This run uses the ASAP7 PDK with modified .lib files. The gates' delay, capacitance and power values were changed, so the results differ from those of the original ASAP7. The other PDK files (.lef, .gds, wire RC) are unchanged.

## config.mk

```make
export PLATFORM = asap7
export DESIGN_NAME = lsu_mem_bridge
export DESIGN_NICKNAME = d
export VERILOG_FILES = /design/src/rtl/lsu_mem_bridge.sv
export SDC_FILE = /design/constraint.sdc
export NUM_CORES = 2
export LEC_CHECK = 0
export ABC_AREA = 0
export BUFFER_PORTS_ARGS = -buffer_cell BUFx2_ASAP7_75t_R
export CAP_MARGIN = 25
export CORE_MARGIN = 1.5
export CORE_UTILIZATION = 65
export CORNER = TC
export CTS_CLUSTER_SIZE = 20
export DETAILED_ROUTE_END_ITERATION = 16
export GPL_ROUTABILITY_DRIVEN = 0
export PLACE_DENSITY = 0.95
export RECOVER_POWER = 100
export SYNTH_ARGS = -nofsm -noshare
export SYNTH_HDL_FRONTEND = slang
export SYNTH_SLANG_ARGS = --single-unit
export TC_NLDM_LIB_FILES = /design/modified/asap7sc7p5t_AO_RVT_TT_nldm_211120.lib /design/modified/asap7sc7p5t_INVBUF_RVT_TT_nldm_220122.lib /design/modified/asap7sc7p5t_OA_RVT_TT_nldm_211120.lib /design/modified/asap7sc7p5t_SIMPLE_RVT_TT_nldm_211120.lib /design/modified/asap7sc7p5t_SEQ_RVT_TT_nldm_220123.lib
```

## constraint.sdc

```tcl
# times in ps, capacitances in fF
create_clock -name clk -period 1260 [get_ports clk]
set_clock_uncertainty 20 [all_clocks]
set_input_delay 0 -clock clk [delete_from_list [all_inputs] [get_ports clk]]
set_output_delay 0 -clock clk [all_outputs]
set_load 2 [all_outputs]
```

## src/rtl/lsu_mem_bridge.sv

```systemverilog
// rtl/lsu_mem_bridge.sv - LSU-to-data-memory bridge with forwarding store buffer
module lsu_mem_bridge #(
    parameter int SB_DEPTH = 4,
    parameter int CNT_BITS = 3
) (
    input  logic                clk,
    input  logic                rst,
    input  logic                lsu_ren,
    input  logic [63:0]         lsu_raddr,
    output logic                lsu_rvalid,
    output logic [63:0]         lsu_rdata,
    input  logic                lsu_wen,
    input  logic [63:0]         lsu_waddr,
    input  logic [63:0]         lsu_wdata,
    output logic                lsu_wready,
    output logic                dmem_req,
    output logic                dmem_we,
    output logic [63:0]         dmem_addr,
    output logic [63:0]         dmem_wdata,
    input  logic                dmem_gnt,
    input  logic                dmem_rvalid,
    input  logic [63:0]         dmem_rdata,
    output logic [CNT_BITS-1:0] sb_count,
    output logic                err_overflow
);

    localparam int PTR_W = (SB_DEPTH > 1) ? $clog2(SB_DEPTH) : 1;
    localparam logic [CNT_BITS-1:0] DEPTH_C = CNT_BITS'(SB_DEPTH);

    typedef enum logic [2:0] {
        S_IDLE,
        S_RD_REQ,
        S_RD_WAIT,
        S_RD_RESP,
        S_WR_REQ
    } state_e;

    state_e              state_q;
    logic [PTR_W-1:0]    head_q, tail_q;
    logic [CNT_BITS-1:0] count_q;
    logic [60:0]         sb_addr_q [SB_DEPTH];
    logic [63:0]         sb_data_q [SB_DEPTH];
    logic                err_q;
    logic                rvalid_q;
    logic [63:0]         rdata_q;
    logic                req_q;
    logic                we_q;
    logic [63:0]         addr_q;
    logic [63:0]         wdata_q;

    logic                push, pop;
    logic                fwd_hit;
    logic [63:0]         fwd_data;
    logic [PTR_W-1:0]    fwd_idx;
    logic                unused_low_bits;

    assign lsu_wready   = (count_q < DEPTH_C);
    assign push         = lsu_wen && lsu_wready;
    assign pop          = (state_q == S_WR_REQ) && dmem_gnt;

    assign lsu_rvalid   = rvalid_q;
    assign lsu_rdata    = rdata_q;
    assign dmem_req     = req_q;
    assign dmem_we      = we_q;
    assign dmem_addr    = addr_q;
    assign dmem_wdata   = wdata_q;
    assign sb_count     = count_q;
    assign err_overflow = err_q;

    assign unused_low_bits = ^{lsu_raddr[2:0], lsu_waddr[2:0]};

    // Youngest matching entry wins: walk oldest to newest, then let a same-cycle store override
    always_comb begin
        fwd_hit  = 1'b0;
        fwd_data = '0;
        fwd_idx  = '0;
        for (int i = 0; i < SB_DEPTH; i++) begin
            fwd_idx = head_q + PTR_W'(i);
            if ((CNT_BITS'(i) < count_q) && (sb_addr_q[fwd_idx] == lsu_raddr[63:3])) begin
                fwd_hit  = 1'b1;
                fwd_data = sb_data_q[fwd_idx];
            end
        end
        if (push && (lsu_waddr[63:3] == lsu_raddr[63:3])) begin
            fwd_hit  = 1'b1;
            fwd_data = lsu_wdata;
        end
    end

    // Store buffer pointers and occupancy; full/empty decided by count alone
    always_ff @(posedge clk or negedge rst) begin
        if (!rst) begin
            head_q  <= '0;
            tail_q  <= '0;
            count_q <= '0;
        end else begin
            if (push) tail_q <= tail_q + PTR_W'(1);
            if (pop)  head_q <= head_q + PTR_W'(1);
            case ({push, pop})
                2'b10:   count_q <= count_q + CNT_BITS'(1);
                2'b01:   count_q <= count_q - CNT_BITS'(1);
                default: count_q <= count_q;
            endcase
        end
    end

    // Store buffer payload; only entries inside [head, head+count) are ever consulted
    always_ff @(posedge clk) begin
        if (push) begin
            sb_addr_q[tail_q] <= lsu_waddr[63:3];
            sb_data_q[tail_q] <= lsu_wdata;
        end
    end

    // Sticky record of a store dropped because the buffer was full
    always_ff @(posedge clk or negedge rst) begin
        if (!rst) begin
            err_q <= 1'b0;
        end else if (lsu_wen && !lsu_wready) begin
            err_q <= 1'b1;
        end
    end

    // Access sequencer: loads win from IDLE, drains run one at a time, outputs registered
    always_ff @(posedge clk or negedge rst) begin
        if (!rst) begin
            state_q  <= S_IDLE;
            rvalid_q <= 1'b0;
            rdata_q  <= '0;
            req_q    <= 1'b0;
            we_q     <= 1'b0;
            addr_q   <= '0;
            wdata_q  <= '0;
        end else begin
            case (state_q)
                S_IDLE: begin
                    if (lsu_ren) begin
                        if (fwd_hit) begin
                            rdata_q  <= fwd_data;
                            rvalid_q <= 1'b1;
                            state_q  <= S_RD_RESP;
                        end else begin
                            req_q   <= 1'b1;
                            we_q    <= 1'b0;
                            addr_q  <= {lsu_raddr[63:3], 3'b000};
                            state_q <= S_RD_REQ;
                        end
                    end else if (count_q != '0) begin
                        req_q   <= 1'b1;
                        we_q    <= 1'b1;
                        addr_q  <= {sb_addr_q[head_q], 3'b000};
                        wdata_q <= sb_data_q[head_q];
                        state_q <= S_WR_REQ;
                    end
                end
                S_RD_REQ: begin
                    if (dmem_gnt) begin
                        req_q <= 1'b0;
                        if (dmem_rvalid) begin
                            rdata_q  <= dmem_rdata;
                            rvalid_q <= 1'b1;
                            state_q  <= S_RD_RESP;
                        end else begin
                            state_q <= S_RD_WAIT;
                        end
                    end
                end
                S_RD_WAIT: begin
                    if (dmem_rvalid) begin
                        rdata_q  <= dmem_rdata;
                        rvalid_q <= 1'b1;
                        state_q  <= S_RD_RESP;
                    end
                end
                S_RD_RESP: begin
                    rvalid_q <= 1'b0;
                    state_q  <= S_IDLE;
                end
                S_WR_REQ: begin
                    if (dmem_gnt) begin
                        req_q   <= 1'b0;
                        we_q    <= 1'b0;
                        state_q <= S_IDLE;
                    end
                end
                default: state_q <= S_IDLE;
            endcase
        end
    end

endmodule

```

## asap7_excerpts/config.mk

```make
# From asap7/config.mk (excerpt)
# A value set with ?= is a default, which the design's own settings replace.
export DONT_USE_CELLS          = *x1p*_ASAP7* *xp*_ASAP7*
export DONT_USE_CELLS          += SDF* ICG*
export MIN_ROUTING_LAYER       ?= M2
export MIN_CLK_ROUTING_LAYER   ?= M4
export MAX_ROUTING_LAYER       ?= M7
```

## asap7_excerpts/tech.lef

```lef
# From asap7/lef/asap7_tech_1x_201209.lef (excerpt)
LAYER M1
  TYPE ROUTING ;
  DIRECTION VERTICAL ;
  PITCH 0.036 ;
  WIDTH 0.018 ;
END M1
LAYER M2
  TYPE ROUTING ;
  DIRECTION HORIZONTAL ;
  WIDTH 0.018 ;
  PITCH 0.045 0.036 ;
END M2
LAYER M3
  TYPE ROUTING ;
  DIRECTION VERTICAL ;
  PITCH 0.036 ;
  WIDTH 0.018 ;
END M3
LAYER M4
  TYPE ROUTING ;
  DIRECTION HORIZONTAL ;
  PITCH 0.048 ;
  WIDTH 0.024 ;
END M4
LAYER M5
  TYPE ROUTING ;
  DIRECTION VERTICAL ;
  PITCH 0.048 ;
  WIDTH 0.024 ;
END M5
LAYER M6
  TYPE ROUTING ;
  DIRECTION HORIZONTAL ;
  PITCH 0.064 ;
  WIDTH 0.032 ;
END M6
LAYER M7
  TYPE ROUTING ;
  DIRECTION VERTICAL ;
  PITCH 0.064 ;
  WIDTH 0.032 ;
  TYPE ROUTING ;
  DIRECTION VERTICAL ;
END M7
# From asap7/lef/asap7sc7p5t_28_R_1x_220121a.lef (excerpt)
SITE asap7sc7p5t
  CLASS CORE ;
  SIZE 0.054 BY 0.270 ;
END asap7sc7p5t
```

## asap7_excerpts/setRC.tcl

```tcl
# From asap7/setRC.tcl (excerpt)
# Resistance in kohm and capacitance in fF, per um of wire. Final timing uses extracted values instead.
set_layer_rc -layer M2 -resistance 4.62311E-02 -capacitance 1.84542E-01
set_layer_rc -layer M3 -resistance 3.63251E-02 -capacitance 1.53955E-01
set_layer_rc -layer M4 -resistance 2.03083E-02 -capacitance 1.89434E-01
set_layer_rc -layer M5 -resistance 1.93005E-02 -capacitance 1.71593E-01
set_layer_rc -layer M6 -resistance 1.18619E-02 -capacitance 1.76146E-01
set_layer_rc -layer M7 -resistance 1.25311E-02 -capacitance 1.47030E-01
set_wire_rc -signal -resistance 3.23151E-02 -capacitance 1.73323E-01
set_wire_rc -clock -resistance 5.13971E-02 -capacitance 1.44549E-01
```

## asap7_excerpts/modified/cells.lib

```liberty
/* modified .lib: these are not the original PDK's values */
/* An excerpt, not the whole library; the values are the modified ones that the flow read. It holds,
   for a selection of cell families, the type with the most instances after synthesis. Some cells of
   the worst setup path after synthesis are included. Delay tables are given for some arcs of that
   path, cut to the rows and columns near its slews and loads. Where several tables fit an arc's
   edges, the slowest sets its delay; tables that set no delay on this path are left out. Further
   tables are examples, with their first few index points only. Units and nominal conditions, the
   same in each file, are given once. Other cells, attributes and tables are omitted. */
/* /design/modified/asap7sc7p5t_AO_RVT_TT_nldm_211120.lib (modified) */
library (asap7sc7p5t_AO_RVT_TT_nldm_211120) {
  delay_model : table_lookup;
  capacitive_load_unit (1,ff);
  leakage_power_unit : "1pW";
  time_unit : "1ps";
  voltage_unit : "1V";
  nom_voltage : 0.7;
  lu_table_template (delay_template_7x7_x1) {
    variable_1 : input_net_transition;
    variable_2 : total_output_net_capacitance;
  }
  power_lut_template (power_template_7x7_x1) {
    variable_1 : input_transition_time;
    variable_2 : total_output_net_capacitance;
  }
  cell (AO21x1_ASAP7_75t_R) {
    area : 0.08748;
    leakage_power () {
      value : 84.9331;
    }
    pin (Y) {
      direction : output;
      function : "(A1 * A2) + (B)";
      internal_power () {
        related_pin : "B";
        when : "(!A1 * !A2)";
        rise_power (power_template_7x7_x1) {
          index_1 ("5, 10");
          index_2 ("0.72, 1.44");
          values ( \
            "0.190015, 0.197637", \
            "0.182195, 0.189386" \
          );
        }
      }
    }
    pin (A1) {
      direction : input;
      capacitance : 0.422579;
    }
    pin (A2) {
      direction : input;
      capacitance : 0.433215;
    }
    pin (B) {
      direction : input;
      capacitance : 0.43376;
    }
  }
  cell (AO21x2_ASAP7_75t_R) {
    area : 0.10206;
    pin (Y) {
      direction : output;
      function : "(A1 * A2) + (B)";
      timing () {
        related_pin : "B";
        timing_sense : positive_unate;
        timing_type : combinational;
        when : "(!A1 * A2)";
        cell_fall (delay_template_7x7_x1) {
          index_1 ("5, 10, 20");
          index_2 ("2.88, 5.76, 11.52");
          values ( \
            "25.3913, 30.4551, 39.3272", \
            "26.4989, 31.561, 40.4358", \
            "28.7727, 33.8371, 42.7112" \
          );
        }
      }
    }
    pin (A1) {
      direction : input;
      capacitance : 0.422818;
    }
    pin (A2) {
      direction : input;
      capacitance : 0.434568;
    }
    pin (B) {
      direction : input;
      capacitance : 0.435059;
    }
  }
}
/* /design/modified/asap7sc7p5t_INVBUF_RVT_TT_nldm_220122.lib (modified) */
library (asap7sc7p5t_INVBUF_RVT_TT_nldm_211120) {
  lu_table_template (delay_template_7x7_x1) {
    variable_1 : input_net_transition;
    variable_2 : total_output_net_capacitance;
  }
  power_lut_template (power_template_7x7_x1) {
    variable_1 : input_transition_time;
    variable_2 : total_output_net_capacitance;
  }
  cell (BUFx12f_ASAP7_75t_R) {
    area : 0.26244;
    pin (Y) {
      direction : output;
      function : "A";
      timing () {
        related_pin : "A";
        timing_sense : positive_unate;
        timing_type : combinational;
        cell_fall (delay_template_7x7_x1) {
          index_1 ("5, 10, 20");
          index_2 ("5.76, 11.52, 23.04");
          values ( \
            "21.9417, 25.1284, 30.4441", \
            "24.4639, 27.6592, 33.0012", \
            "29.1904, 32.3739, 37.6789" \
          );
        }
      }
    }
    pin (A) {
      direction : input;
      capacitance : 1.89773;
    }
  }
  cell (BUFx2_ASAP7_75t_R) {
    area : 0.0729;
    leakage_power () {
      value : 95.4982;
    }
    pin (Y) {
      direction : output;
      function : "A";
      internal_power () {
        related_pin : "A";
        rise_power (power_template_7x7_x1) {
          index_1 ("5, 10, 20");
          index_2 ("1.44, 2.88, 5.76");
          values ( \
            "0.205076, 0.214883, 0.223739", \
            "0.200775, 0.209767, 0.219796", \
            "0.191822, 0.197563, 0.204002" \
          );
        }
      }
    }
    pin (A) {
      direction : input;
      capacitance : 0.432766;
    }
  }
  cell (INVx1_ASAP7_75t_R) {
    area : 0.04374;
    leakage_power () {
      value : 47.5777;
    }
    pin (Y) {
      direction : output;
      function : "!A";
      timing () {
        related_pin : "A";
        timing_sense : negative_unate;
        timing_type : combinational;
        cell_rise (delay_template_7x7_x1) {
          index_1 ("5, 10, 20");
          index_2 ("0.72, 1.44, 2.88");
          values ( \
            "6.49272, 9.25077, 14.641", \
            "8.1774, 10.9189, 16.2741", \
            "10.8976, 14.3525, 19.8947" \
          );
        }
      }
    }
    pin (A) {
      direction : input;
      capacitance : 0.52074;
    }
  }
}
/* /design/modified/asap7sc7p5t_OA_RVT_TT_nldm_211120.lib (modified) */
library (asap7sc7p5t_OA_RVT_TT_nldm_211120) {
  lu_table_template (delay_template_7x7_x1) {
    variable_1 : input_net_transition;
    variable_2 : total_output_net_capacitance;
  }
  cell (OA21x2_ASAP7_75t_R) {
    area : 0.10206;
    leakage_power () {
      value : 96.0239;
    }
    pin (Y) {
      direction : output;
      function : "(A1 * B) + (A2 * B)";
      timing () {
        related_pin : "A1";
        timing_sense : positive_unate;
        timing_type : combinational;
        cell_fall (delay_template_7x7_x1) {
          index_1 ("10, 20, 40");
          index_2 ("1.44, 2.88");
          values ( \
            "21.8516, 24.8764", \
            "24.0471, 27.0684", \
            "28.0478, 31.09" \
          );
        }
      }
    }
    pin (A1) {
      direction : input;
      capacitance : 0.449294;
    }
    pin (A2) {
      direction : input;
      capacitance : 0.473762;
    }
    pin (B) {
      direction : input;
      capacitance : 0.46385;
    }
  }
}
/* /design/modified/asap7sc7p5t_SIMPLE_RVT_TT_nldm_211120.lib (modified) */
library (asap7sc7p5t_SIMPLE_RVT_TT_nldm_211120) {
  lu_table_template (delay_template_7x7_x1) {
    variable_1 : input_net_transition;
    variable_2 : total_output_net_capacitance;
  }
  cell (AND2x2_ASAP7_75t_R) {
    area : 0.08748;
    leakage_power () {
      value : 115.335;
    }
    pin (Y) {
      direction : output;
      function : "(A * B)";
      timing () {
        related_pin : "B";
        timing_sense : positive_unate;
        timing_type : combinational;
        cell_fall (delay_template_7x7_x1) {
          index_1 ("10, 20, 40");
          index_2 ("1.44, 2.88");
          values ( \
            "16.5583, 19.0476", \
            "19.498, 21.9711", \
            "24.6661, 27.225" \
          );
        }
      }
    }
    pin (A) {
      direction : input;
      capacitance : 0.507492;
    }
    pin (B) {
      direction : input;
      capacitance : 0.552638;
    }
  }
  cell (MAJx2_ASAP7_75t_R) {
    area : 0.13122;
    leakage_power () {
      value : 145.514;
    }
    pin (Y) {
      direction : output;
      function : "(A * B) + (A * C) + (B * C)";
      timing () {
        related_pin : "A";
        timing_sense : positive_unate;
        timing_type : combinational;
        cell_rise (delay_template_7x7_x1) {
          index_1 ("5, 10");
          index_2 ("1.44, 2.88");
          values ( \
            "17.4452, 20.5408", \
            "18.6327, 21.7222" \
          );
        }
      }
    }
    pin (A) {
      direction : input;
      capacitance : 0.675308;
    }
    pin (B) {
      direction : input;
      capacitance : 1.27431;
    }
    pin (C) {
      direction : input;
      capacitance : 1.08368;
    }
  }
  cell (NAND2x1_ASAP7_75t_R) {
    area : 0.08748;
    leakage_power () {
      value : 78.4625;
    }
    pin (Y) {
      direction : output;
      function : "(!A) + (!B)";
      timing () {
        related_pin : "A";
        timing_sense : negative_unate;
        timing_type : combinational;
        cell_rise (delay_template_7x7_x1) {
          index_1 ("5, 10");
          index_2 ("0.72, 1.44, 2.88");
          values ( \
            "12.6601, 16.2764, 23.3298", \
            "14.7528, 18.4879, 25.5178" \
          );
        }
      }
    }
    pin (A) {
      direction : input;
      capacitance : 0.930772;
    }
    pin (B) {
      direction : input;
      capacitance : 0.930911;
    }
  }
  cell (NOR2x1_ASAP7_75t_R) {
    area : 0.08748;
    leakage_power () {
      value : 54.9821;
    }
    pin (Y) {
      direction : output;
      function : "(!A * !B)";
      timing () {
        related_pin : "A";
        timing_sense : negative_unate;
        timing_type : combinational;
        cell_rise (delay_template_7x7_x1) {
          index_1 ("5, 10, 20");
          index_2 ("0.72, 1.44, 2.88");
          values ( \
            "9.49606, 12.3667, 18.0219", \
            "11.0345, 13.9278, 19.6124", \
            "13.4771, 16.6966, 22.4117" \
          );
        }
      }
    }
    pin (A) {
      direction : input;
      capacitance : 1.08147;
    }
    pin (B) {
      direction : input;
      capacitance : 1.09855;
    }
  }
  cell (OR4x1_ASAP7_75t_R) {
    area : 0.10206;
    leakage_power () {
      value : 41.7486;
    }
    pin (Y) {
      direction : output;
      function : "(A) + (B) + (C) + (D)";
      timing () {
        related_pin : "C";
        timing_sense : positive_unate;
        timing_type : combinational;
        cell_fall (delay_template_7x7_x1) {
          index_1 ("5, 10");
          index_2 ("0.72, 1.44");
          values ( \
            "37.0523, 41.2381", \
            "38.1328, 42.3256" \
          );
        }
      }
    }
    pin (A) {
      direction : input;
      capacitance : 0.506749;
    }
    pin (B) {
      direction : input;
      capacitance : 0.469077;
    }
    pin (C) {
      direction : input;
      capacitance : 0.46561;
    }
    pin (D) {
      direction : input;
      capacitance : 0.482147;
    }
  }
  cell (TIEHIx1_ASAP7_75t_R) {
    area : 0.04374;
    leakage_power () {
      value : 0.447185;
    }
    pin (H) {
      direction : output;
      function : "1";
    }
  }
  cell (XNOR2x2_ASAP7_75t_R) {
    area : 0.16038;
    leakage_power () {
      value : 182.133;
    }
    pin (Y) {
      direction : output;
      function : "(A * B) + (!A * !B)";
      timing () {
        related_pin : "A";
        timing_sense : positive_unate;
        timing_type : combinational;
        when : "B";
        cell_rise (delay_template_7x7_x1) {
          index_1 ("5, 10");
          index_2 ("1.44, 2.88");
          values ( \
            "19.4394, 22.72", \
            "20.4643, 23.7446" \
          );
        }
      }
    }
    pin (A) {
      direction : input;
      capacitance : 0.855936;
    }
    pin (B) {
      direction : input;
      capacitance : 0.827506;
    }
  }
}
/* /design/modified/asap7sc7p5t_SEQ_RVT_TT_nldm_220123.lib (modified) */
library (asap7sc7p5t_SEQ_RVT_TT_nldm_220123) {
  lu_table_template (delay_template_7x7) {
    variable_1 : input_net_transition;
    variable_2 : total_output_net_capacitance;
  }
  power_lut_template (passive_power_template_7x1) {
    variable_1 : input_transition_time;
  }
  cell (DFFASRHQNx1_ASAP7_75t_R) {
    area : 0.37908;
    pin (QN) {
      direction : output;
      function : "IQN";
      timing () {
        related_pin : "CLK";
        timing_sense : non_unate;
        timing_type : rising_edge;
        cell_fall (delay_template_7x7) {
          index_1 ("5, 10");
          index_2 ("0.72, 1.44");
          values ( \
            "52.8395, 58.7143", \
            "54.5681, 60.4565" \
          );
        }
      }
    }
    pin (CLK) {
      direction : input;
      capacitance : 0.421238;
    }
    pin (D) {
      direction : input;
      capacitance : 0.511128;
    }
    pin (RESETN) {
      direction : input;
      capacitance : 0.673209;
    }
    pin (SETN) {
      direction : input;
      capacitance : 0.9823;
    }
    ff (IQN,IQNN) {
      clear : "!SETN";
      clocked_on : "CLK";
      next_state : "!D";
      preset : "!RESETN";
    }
  }
  cell (DFFHQNx1_ASAP7_75t_R) {
    area : 0.2916;
    leakage_power () {
      value : 215.953;
    }
    pin (QN) {
      direction : output;
      function : "IQN";
    }
    pin (CLK) {
      direction : input;
      capacitance : 0.43201;
      internal_power () {
        when : "(!D * !QN)";
        fall_power (passive_power_template_7x1) {
          index_1 ("5, 10, 20");
          values ( \
            "0.763203, 0.758639, 0.750793" \
          );
        }
      }
    }
    pin (D) {
      direction : input;
      capacitance : 0.508528;
    }
    ff (IQN,IQNN) {
      clocked_on : "CLK";
      next_state : "!D";
    }
  }
}
```

(results with the modified .lib)
### Yosys cells after proc, flatten, opt, wreduce, memory -nomap -nowiden

Memory sizes are Yosys's and may differ from the RTL's.
Index checks and enable logic that the tools add are counted.

| storage, ports and cells | value |
|---|---|
| register bits | 206 |
| memory bits (writable) | 500 |
| output and inout bits | 200 |
| logic and storage cells | 112 |
| memories | 2 |

| cells by class | value |
|---|---|
| add/subtract/negate cells | 6 |
| order comparisons | 5 |
| equality and inequality tests | 20 |
| mux-type cells | 42 |
| bitwise operators | 1 |
| reductions and logical operators | 25 |

Memories:

| memory | depth | width | read ports | clocked after Yosys merged registers in | wr ports | line | RTL |
|---|---|---|---|---|---|---|---|
| sb_data_q | 4 | 64 | 4 | 0 | 1 | 42 | `logic [63:0] sb_data_q [SB_DEPTH];` |
| sb_addr_q | 4 | 61 | 4 | 0 | 1 | 41 | `logic [60:0] sb_addr_q [SB_DEPTH];` |

Operators with widths:

| operator | count |
|---|---|
| $mux 64 | 12 |
| $eq 61x61->1 | 5 |
| $pmux 64 s3 | 1 |
| $reduce_and 4->1 | 5 |
| $mux 1 | 18 |
| $mux 3 | 5 |
| $ne 2x2->1 const B | 6 |
| $pmux 3 s4 | 1 |
| $logic_and 1x1->1 | 8 |
| $reduce_bool 2->1 | 4 |
| $eq 3x2->1 const B | 2 |
| $lt 1x3->1 const A | 2 |
| $lt 2x3->1 const A | 2 |
| $ne 3x3->1 const B | 2 |
| $pmux 3 s2 | 1 |
| $reduce_and 3->1 | 2 |
| $reduce_bool 3->1 | 2 |
| $add 2x1->2 const B | 2 |
| $add 2x2->2 const B | 2 |
| $pmux 1 s2 | 2 |
| $pmux 1 s4 | 1 |
| $reduce_bool 4->1 | 1 |
| $add 3x1->3 const B | 1 |
| $eq 3x1->1 const B | 1 |
| 11 further kinds | 11 |

### Longest topological paths before layout

An unclocked memory read counts as a cell.

| logic depth | value |
|---|---|
| depth after elaboration | 11 |
| mapped depth | 18 |
| depth with buffers taken out | 11 |

### Worst setup path before layout

No wires, ideal clock.

| timing | value |
|---|---|
| kind | reg2reg |
| start point | reg head_q[0] |
| end point | reg rdata_q[0], in the netlist lsu_rdata[0] |
| arrival time | 522.8 ps |
| data required time | 1219.7 ps |
| slack | 696.9 ps |
| cell stages (with the launch flop) | 17 |
| cell sequence | DFFASRHQNx1 BUFx6f BUFx12f BUFx6f AND2x2 AO21x2 AND2x2 OR4x1 OR4x1 OR5x1 OR5x1 BUFx6f BUFx6f OA31x2 OA211x2 OA21x2 AOI21x1 |

| between the ends | value |
|---|---|
| word-level cells in the longest chain between the ends | 11 |

Ends and longest elaborated chain:

| element | line | RTL |
|---|---|---|
| start, declared | 39 | `logic [PTR_W-1:0] head_q, tail_q;` |
| start signal, assigned | 98 | `if (pop) head_q <= head_q + PTR_W'(1);` |
| $add 2x1->2 or $mem_v2 4x61 (tied branches) | n/a |  |
| $mem_v2 4x61 or $eq 61x61->1 (tied branches) | n/a |  |
| $eq 61x61->1 or $logic_and 1x1->1 (tied branches) | 79 | `if ((CNT_BITS'(i) < count_q) && (sb_addr_q[fwd_idx] == lsu_raddr[63:3])) begin` |
| $logic_and 1x1->1 or $mux 64 (tied branches) | 79 |  |
| $mux 64 (3 in a row) | 79 |  |
| $mux 64 | 84 | `if (push && (lsu_waddr[63:3] == lsu_raddr[63:3])) begin` |
| $mux 64 | 138 | `if (fwd_hit) begin` |
| $mux 64 | 137 | `if (lsu_ren) begin` |
| $pmux 64 s3 | 135 | `case (state_q)` |
| end signal, assigned | 139 | `rdata_q <= fwd_data;` |
| end signal, assigned | 160 | `rdata_q <= dmem_rdata;` |
| end signal, assigned | 170 | `rdata_q <= dmem_rdata;` |
| end, declared | 45 | `logic [63:0] rdata_q;` |

Several ways; a longest one is shown, not always the timed one. The select of a mux whose other input is x is not followed.
A chain may end at the register's enable or synchronous reset.

### Final worst setup path

| timing | value |
|---|---|
| start point | reg head_q[1] |
| end point | reg addr_q[52], in the netlist dmem_addr[52] |

| between the ends | value |
|---|---|
| word-level cells in the longest chain between the ends | 10 |

Ends and longest elaborated chain:

| element | line | RTL |
|---|---|---|
| $add 2x1->2 or $mem_v2 4x61 (tied branches) | n/a |  |
| $mem_v2 4x61 * | n/a |  |
| $eq 61x61->1 or $logic_and 1x1->1 (tied branches) | 79 |  |
| $logic_and 1x1->1 or $mux 1 (tied branches) | 79 |  |
| $mux 1 (3 in a row) | 79 |  |
| $mux 1 | 84 |  |
| $ne 2x2->1 (no source line) | n/a |  |
| $reduce_and 3->1 (no source line) | n/a |  |
| end signal, assigned | 145 | `addr_q <= {lsu_raddr[63:3], 3'b000};` |
| end signal, assigned | 151 | `addr_q <= {sb_addr_q[head_q], 3'b000};` |
| end, declared | 48 | `logic [63:0] addr_q;` |

Every way passes the cells marked *; elsewhere a longest branch is shown, timed or not. The select of a mux whose other input is x is not followed.

### Cells and area after synthesis, for the excerpt's cell types

Cells by type:

| cell type | count | area of all instances (um^2) |
|---|---|---|
| AO21x1 | 1021 | 89.317 |
| BUFx2 | 1003 | 73.119 |
| NAND2x1 | 687 | 60.099 |
| NOR2x1 | 609 | 53.275 |
| DFFHQNx1 | 500 | 145.800 |
| INVx1 | 488 | 21.345 |
| AND2x2 | 410 | 35.867 |
| OA21x2 | 401 | 40.926 |
| XNOR2x2 | 206 | 33.038 |
| DFFASRHQNx1 | 203 | 76.953 |
| OR4x1 | 60 | 6.124 |
| BUFx12f | 1 | 0.262 |
| MAJx2 | 1 | 0.131 |
| AO21x2 | 1 | 0.102 |
| TIEHIx1 | 1 | 0.044 |
| other types (35) | 1419 | 181.521 |
| all cells | 7011 | 817.923 |

### Slew, load and delay along the worst setup path after synthesis

No wires, ideal clock.

| launch | value |
|---|---|
| kind | reg2reg |
| clock arrival at the launching flip-flop | 0.0 ps |

Arc by arc:

| cell type | timing arc | transitions | input transition (ps) | fanout | output load (fF) | arc delay (ps) |
|---|---|---|---|---|---|---|
| DFFASRHQNx1 | CLK to QN | rise to fall | 0.0 | 1 | 0.97 | 53.2 |
| BUFx6f | A to Y | fall to fall | 23.8 | 9 | 7.64 | 34.9 |
| BUFx12f | A to Y | fall to fall | 18.4 | 10 | 6.45 | 28.8 |
| BUFx6f | A to Y | fall to fall | 12.3 | 10 | 8.12 | 30.1 |
| AND2x2 | A to Y | fall to fall | 18.8 | 2 | 1.30 | 19.7 |
| AO21x2 | B to Y | fall to fall | 7.9 | 5 | 3.18 | 26.6 |
| AND2x2 | B to Y | fall to fall | 15.3 | 1 | 0.47 | 16.4 |
| OR4x1 | C to Y | fall to fall | 5.5 | 1 | 0.47 | 35.7 |
| OR4x1 | B to Y | fall to fall | 12.6 | 1 | 0.43 | 35.3 |
| OR5x1 | E to Y | fall to fall | 12.3 | 1 | 0.43 | 46.5 |
| OR5x1 | E to Y | fall to fall | 14.4 | 2 | 1.54 | 53.9 |
| BUFx6f | A to Y | fall to fall | 23.0 | 10 | 7.45 | 34.4 |
| BUFx6f | A to Y | fall to fall | 18.1 | 10 | 4.00 | 28.9 |
| OA31x2 | B1 to Y | fall to fall | 12.6 | 1 | 0.40 | 22.7 |
| OA211x2 | A1 to Y | fall to fall | 8.5 | 1 | 0.45 | 26.0 |
| OA21x2 | A1 to Y | fall to fall | 10.6 | 1 | 0.73 | 20.5 |
| AOI21x1 | A2 to Y | fall to rise | 7.8 | 1 | 0.51 | 9.0 |

| at the end point | value |
|---|---|
| arrival time | 522.8 ps |
| data required time | 1219.7 ps |
| slack | 696.9 ps |

(results with the modified .lib)
==> results.toml <==
[sta]
drv_slew = 1119
worst_pin_slew_ps = 682
fmax_mhz = 841
finalSetupTns_ps = 0
hold_violations = 0
final.min_clock_period_ps = 1189
fin_crit_sh = 0.944
grt_setup_unrepaired = "no"
relSlewSlack = -1.13
setup_viol = 0
layout_setup_ws_ps = 71.0

[cts]
clock_path_buffers = 3
tritoncts = "built"
clock_sinks = 703
cts_buffers = 45
clk_pin_slew_ps = 23
clkLatencyLatePin_ps = 157
cts_setup_buffers = 0
root_buffer = "BUFx8"
h-tree-depth = 2

[placed_design]
dp_slack_ps = 309
dp.cells = 6963
port_buffers = 452
place.detailed.hpwl_mm = 16.5

[final_layout]
drive_gt1_frac = 0.442
finish.utilization = 0.746
nets = 8523
antenna_cells = 0
area_growth_pct = 13.3
seq_area_sq_um = 223
fin_cells = 8624
fillers = 4147
multi_input_area_sq_um = 490

[floorplanning]
die_h_microns = 38.5
core_sq_um = 1240
start_util = 0.658
ios = 462
rows = 130
fp.dieW_microns = 38.5
dieArea_sq_um = 1480

[critical_path]
rrSetupSlack_ps = 71
start_kind = "register"
setup.worst_path.end_class = "register"
required_ps = 1370
critical_path.max_fanout = 92
critical_path_class = "register to register"
critPathArrivalTime_ps = 1299

[route]
ant_nets = 0
first_pass_iters = 6
routedWlPerCell_microns = 3.47
drc = 0
viasPerCell = 9.07
finalWirelength_mm = 29.9
via_count = 78300
drt_iter0_markers = 2881

[logic_synthesis]
ys_ff_latch = 703
netlist_area_sq_um = 818
yosysWarnings = 1
synth_cell_types = 50
synth_ff_type = "DFFHQNx1"
synth.avg_cell_area_sq_um = 0.117
synth-async-reset-ratio = 0.289
yosysSeqAreaShare = 0.272
syn_inst = 7011

[global_routing]
grt_use_m4 = 0.109
grt_max_degree = 183
top_usage_layer = "M3"
grt_pass1_vias = 66200
gr-usage-m2 = 0.401
grt_util_all_layers = 0.216
grt_overflow_total = 0
gr-usage-m3 = 0.429
grt_pass1_wl_mm = 39.8

[outcome]
status = "finished, violations left"
violations = "max-capacitance violations, max-slew violations"

[power_and_ir_drop]
leakagePower_uw = 0.620
ir_worst_vdd_mv = 3.24
p_per_area_nw_per_um2 = 4740

[min_path]
hold_path_class = "input pin to register"

[job]
maxCapViolCount = 1
-- stage by stage --
| step | hold slack, ps | total power, uW | instance area, sq um |
|---|---|---|---|
| finish | 2.44 | 4400 | 927 |
| global route | -1.99 | 4420 | 927 |
| CTS | -82.6 | 4180 | 917 |
| floorplan | -41.4 | 3210 | 827 |
| global placement | 6.25 | 3380 | 794 |
| detailed placement | 2.76 | 3420 | 794 |
-- state kept, by name, summed over array words and instances, names as in the netlist, 3 cells and up --
name / cells
dmem_addr: 61
dmem_wdata: 64
lsu_rdata: 64
sb_addr_q: 244
sb_count: 3
sb_data_q: 256
state_q: 3
-- power breakdown --
group / switching, uW / leakage, uW / internal (uW)
combinational: 1200 / 0.464 / 1380
clock: 251 / 0.0203 / 340
sequential: 95.9 / 0.136 / 1130
total: 1540 / 0.620 / 2850
-- cells by family after synthesis --
logic type | share of synthesized area
AO/OA/AOI/OAI | 0.324
AND/OR/NAND/NOR | 0.226
buffers and inverters | 0.129
flip-flops | 0.272
XOR/XNOR | 0.0488
other | 0.000107
adder cells (fa/ha/maj) | 0.000160
-- metal layers --
| metal | vias up | wire [microns] |
|---|---|---|
| M1 | 25500 | - |
| M2 | 38300 | 6590 |
| M3 | 11100 | 13500 |
| M4 | 2844 | 6180 |
| M5 | 393 | 3120 |
| M6 | 81 | 371 |
| M7 | - | 140 |
-- area by class of cell --
type / count / area share
well taps: 326 / 0.0103
repair buffers: 2103 / 0.167
multi-input cells: 4712 / 0.528
clock inverters: 15 / 0.00280
inverters: 490 / 0.0234
flip-flops and latches: 703 / 0.240
tie cells: 206 / 0.00972
clock buffers: 69 / 0.0182
-- placed cells by master (no fill, tap or decap), drive strengths merged, types with 107 or more instances in the layout --
| master | Yosys | routed |
|---|---|---|
| BUF | 1104 | 2172 |
| AO21 | 1022 | 1022 |
| NAND2 | 688 | 688 |
| NOR2 | 609 | 609 |
| INV | 490 | 501 |
| DFFHQN | 500 | 500 |
| AND2 | 410 | 410 |
| OA21 | 401 | 401 |
| OA211 | 265 | 265 |
| XNOR2 | 206 | 206 |
| DFFASRHQN | 203 | 203 |
| TIEHI | 1 | 203 |
| AOI21 | 180 | 180 |
| AO221 | 108 | 108 |
| OAI21 | 107 | 107 |
-- timing repair --
item | CTS | global route
hold buffers | 1412 | 165
setup endpoints to repair | 0 | 0
endpoints found under the hold margin | 818 | 94
-- cells in the mapped netlist (all sizes together) (28+ instances only) --
| master | number | area share |
|---|---|---|
| AND4 | 31 | 0.0039 |
| NOR2 | 609 | 0.065 |
| AOI211 | 66 | 0.014 |
| DFFHQN | 500 | 0.18 |
| OR3 | 58 | 0.0062 |
| OAI21 | 107 | 0.015 |
| INV | 490 | 0.026 |
| BUF | 1104 | 0.10 |
| AO22 | 42 | 0.0067 |
| AO32 | 28 | 0.0040 |
| XOR2 | 43 | 0.0084 |
| OR4 | 60 | 0.0075 |
| OA31 | 66 | 0.018 |
| AO221 | 108 | 0.019 |
| AO21 | 1022 | 0.11 |
| OA21 | 401 | 0.050 |
| AND2 | 410 | 0.044 |
| XNOR2 | 206 | 0.040 |
| OA211 | 265 | 0.038 |
| NAND2 | 688 | 0.074 |
| AND3 | 90 | 0.0096 |
| OAI22 | 44 | 0.0078 |
| DFFASRHQN | 203 | 0.094 |
| AOI21 | 180 | 0.026 |
| OR2 | 51 | 0.0055 |
-- critical path, cell delays in order (launching register included) --
cell	delay [ps]
DFFASRHQNx1	108
BUFx2	141
BUFx6f	104
OA211x2	81
AO21x1	25
XNOR2x2	25
OR4x1	44
OR4x1	44
OR4x1	48
BUFx2	96
NOR2x1	37
OA31x2	76
BUFx2	126
AO21x1	35
BUFx2	27
OAI21x1	9
BUFx2	27
-- path summary, 6_finish.rpt --
path	startpoint	end	cells after the start
max in group asynchronous	rst	dmem_addr[47]	9
max reg2reg	head_q[1]	dmem_addr[52]	16
min in group asynchronous	rst	lsu_rdata[21]	8
max	head_q[1]	dmem_addr[52]	16
min reg2reg	dmem_addr[35]	dmem_addr[35]	1
min	dmem_rdata[57]	lsu_rdata[57]	9
Power figures use the tool's default switching activity.
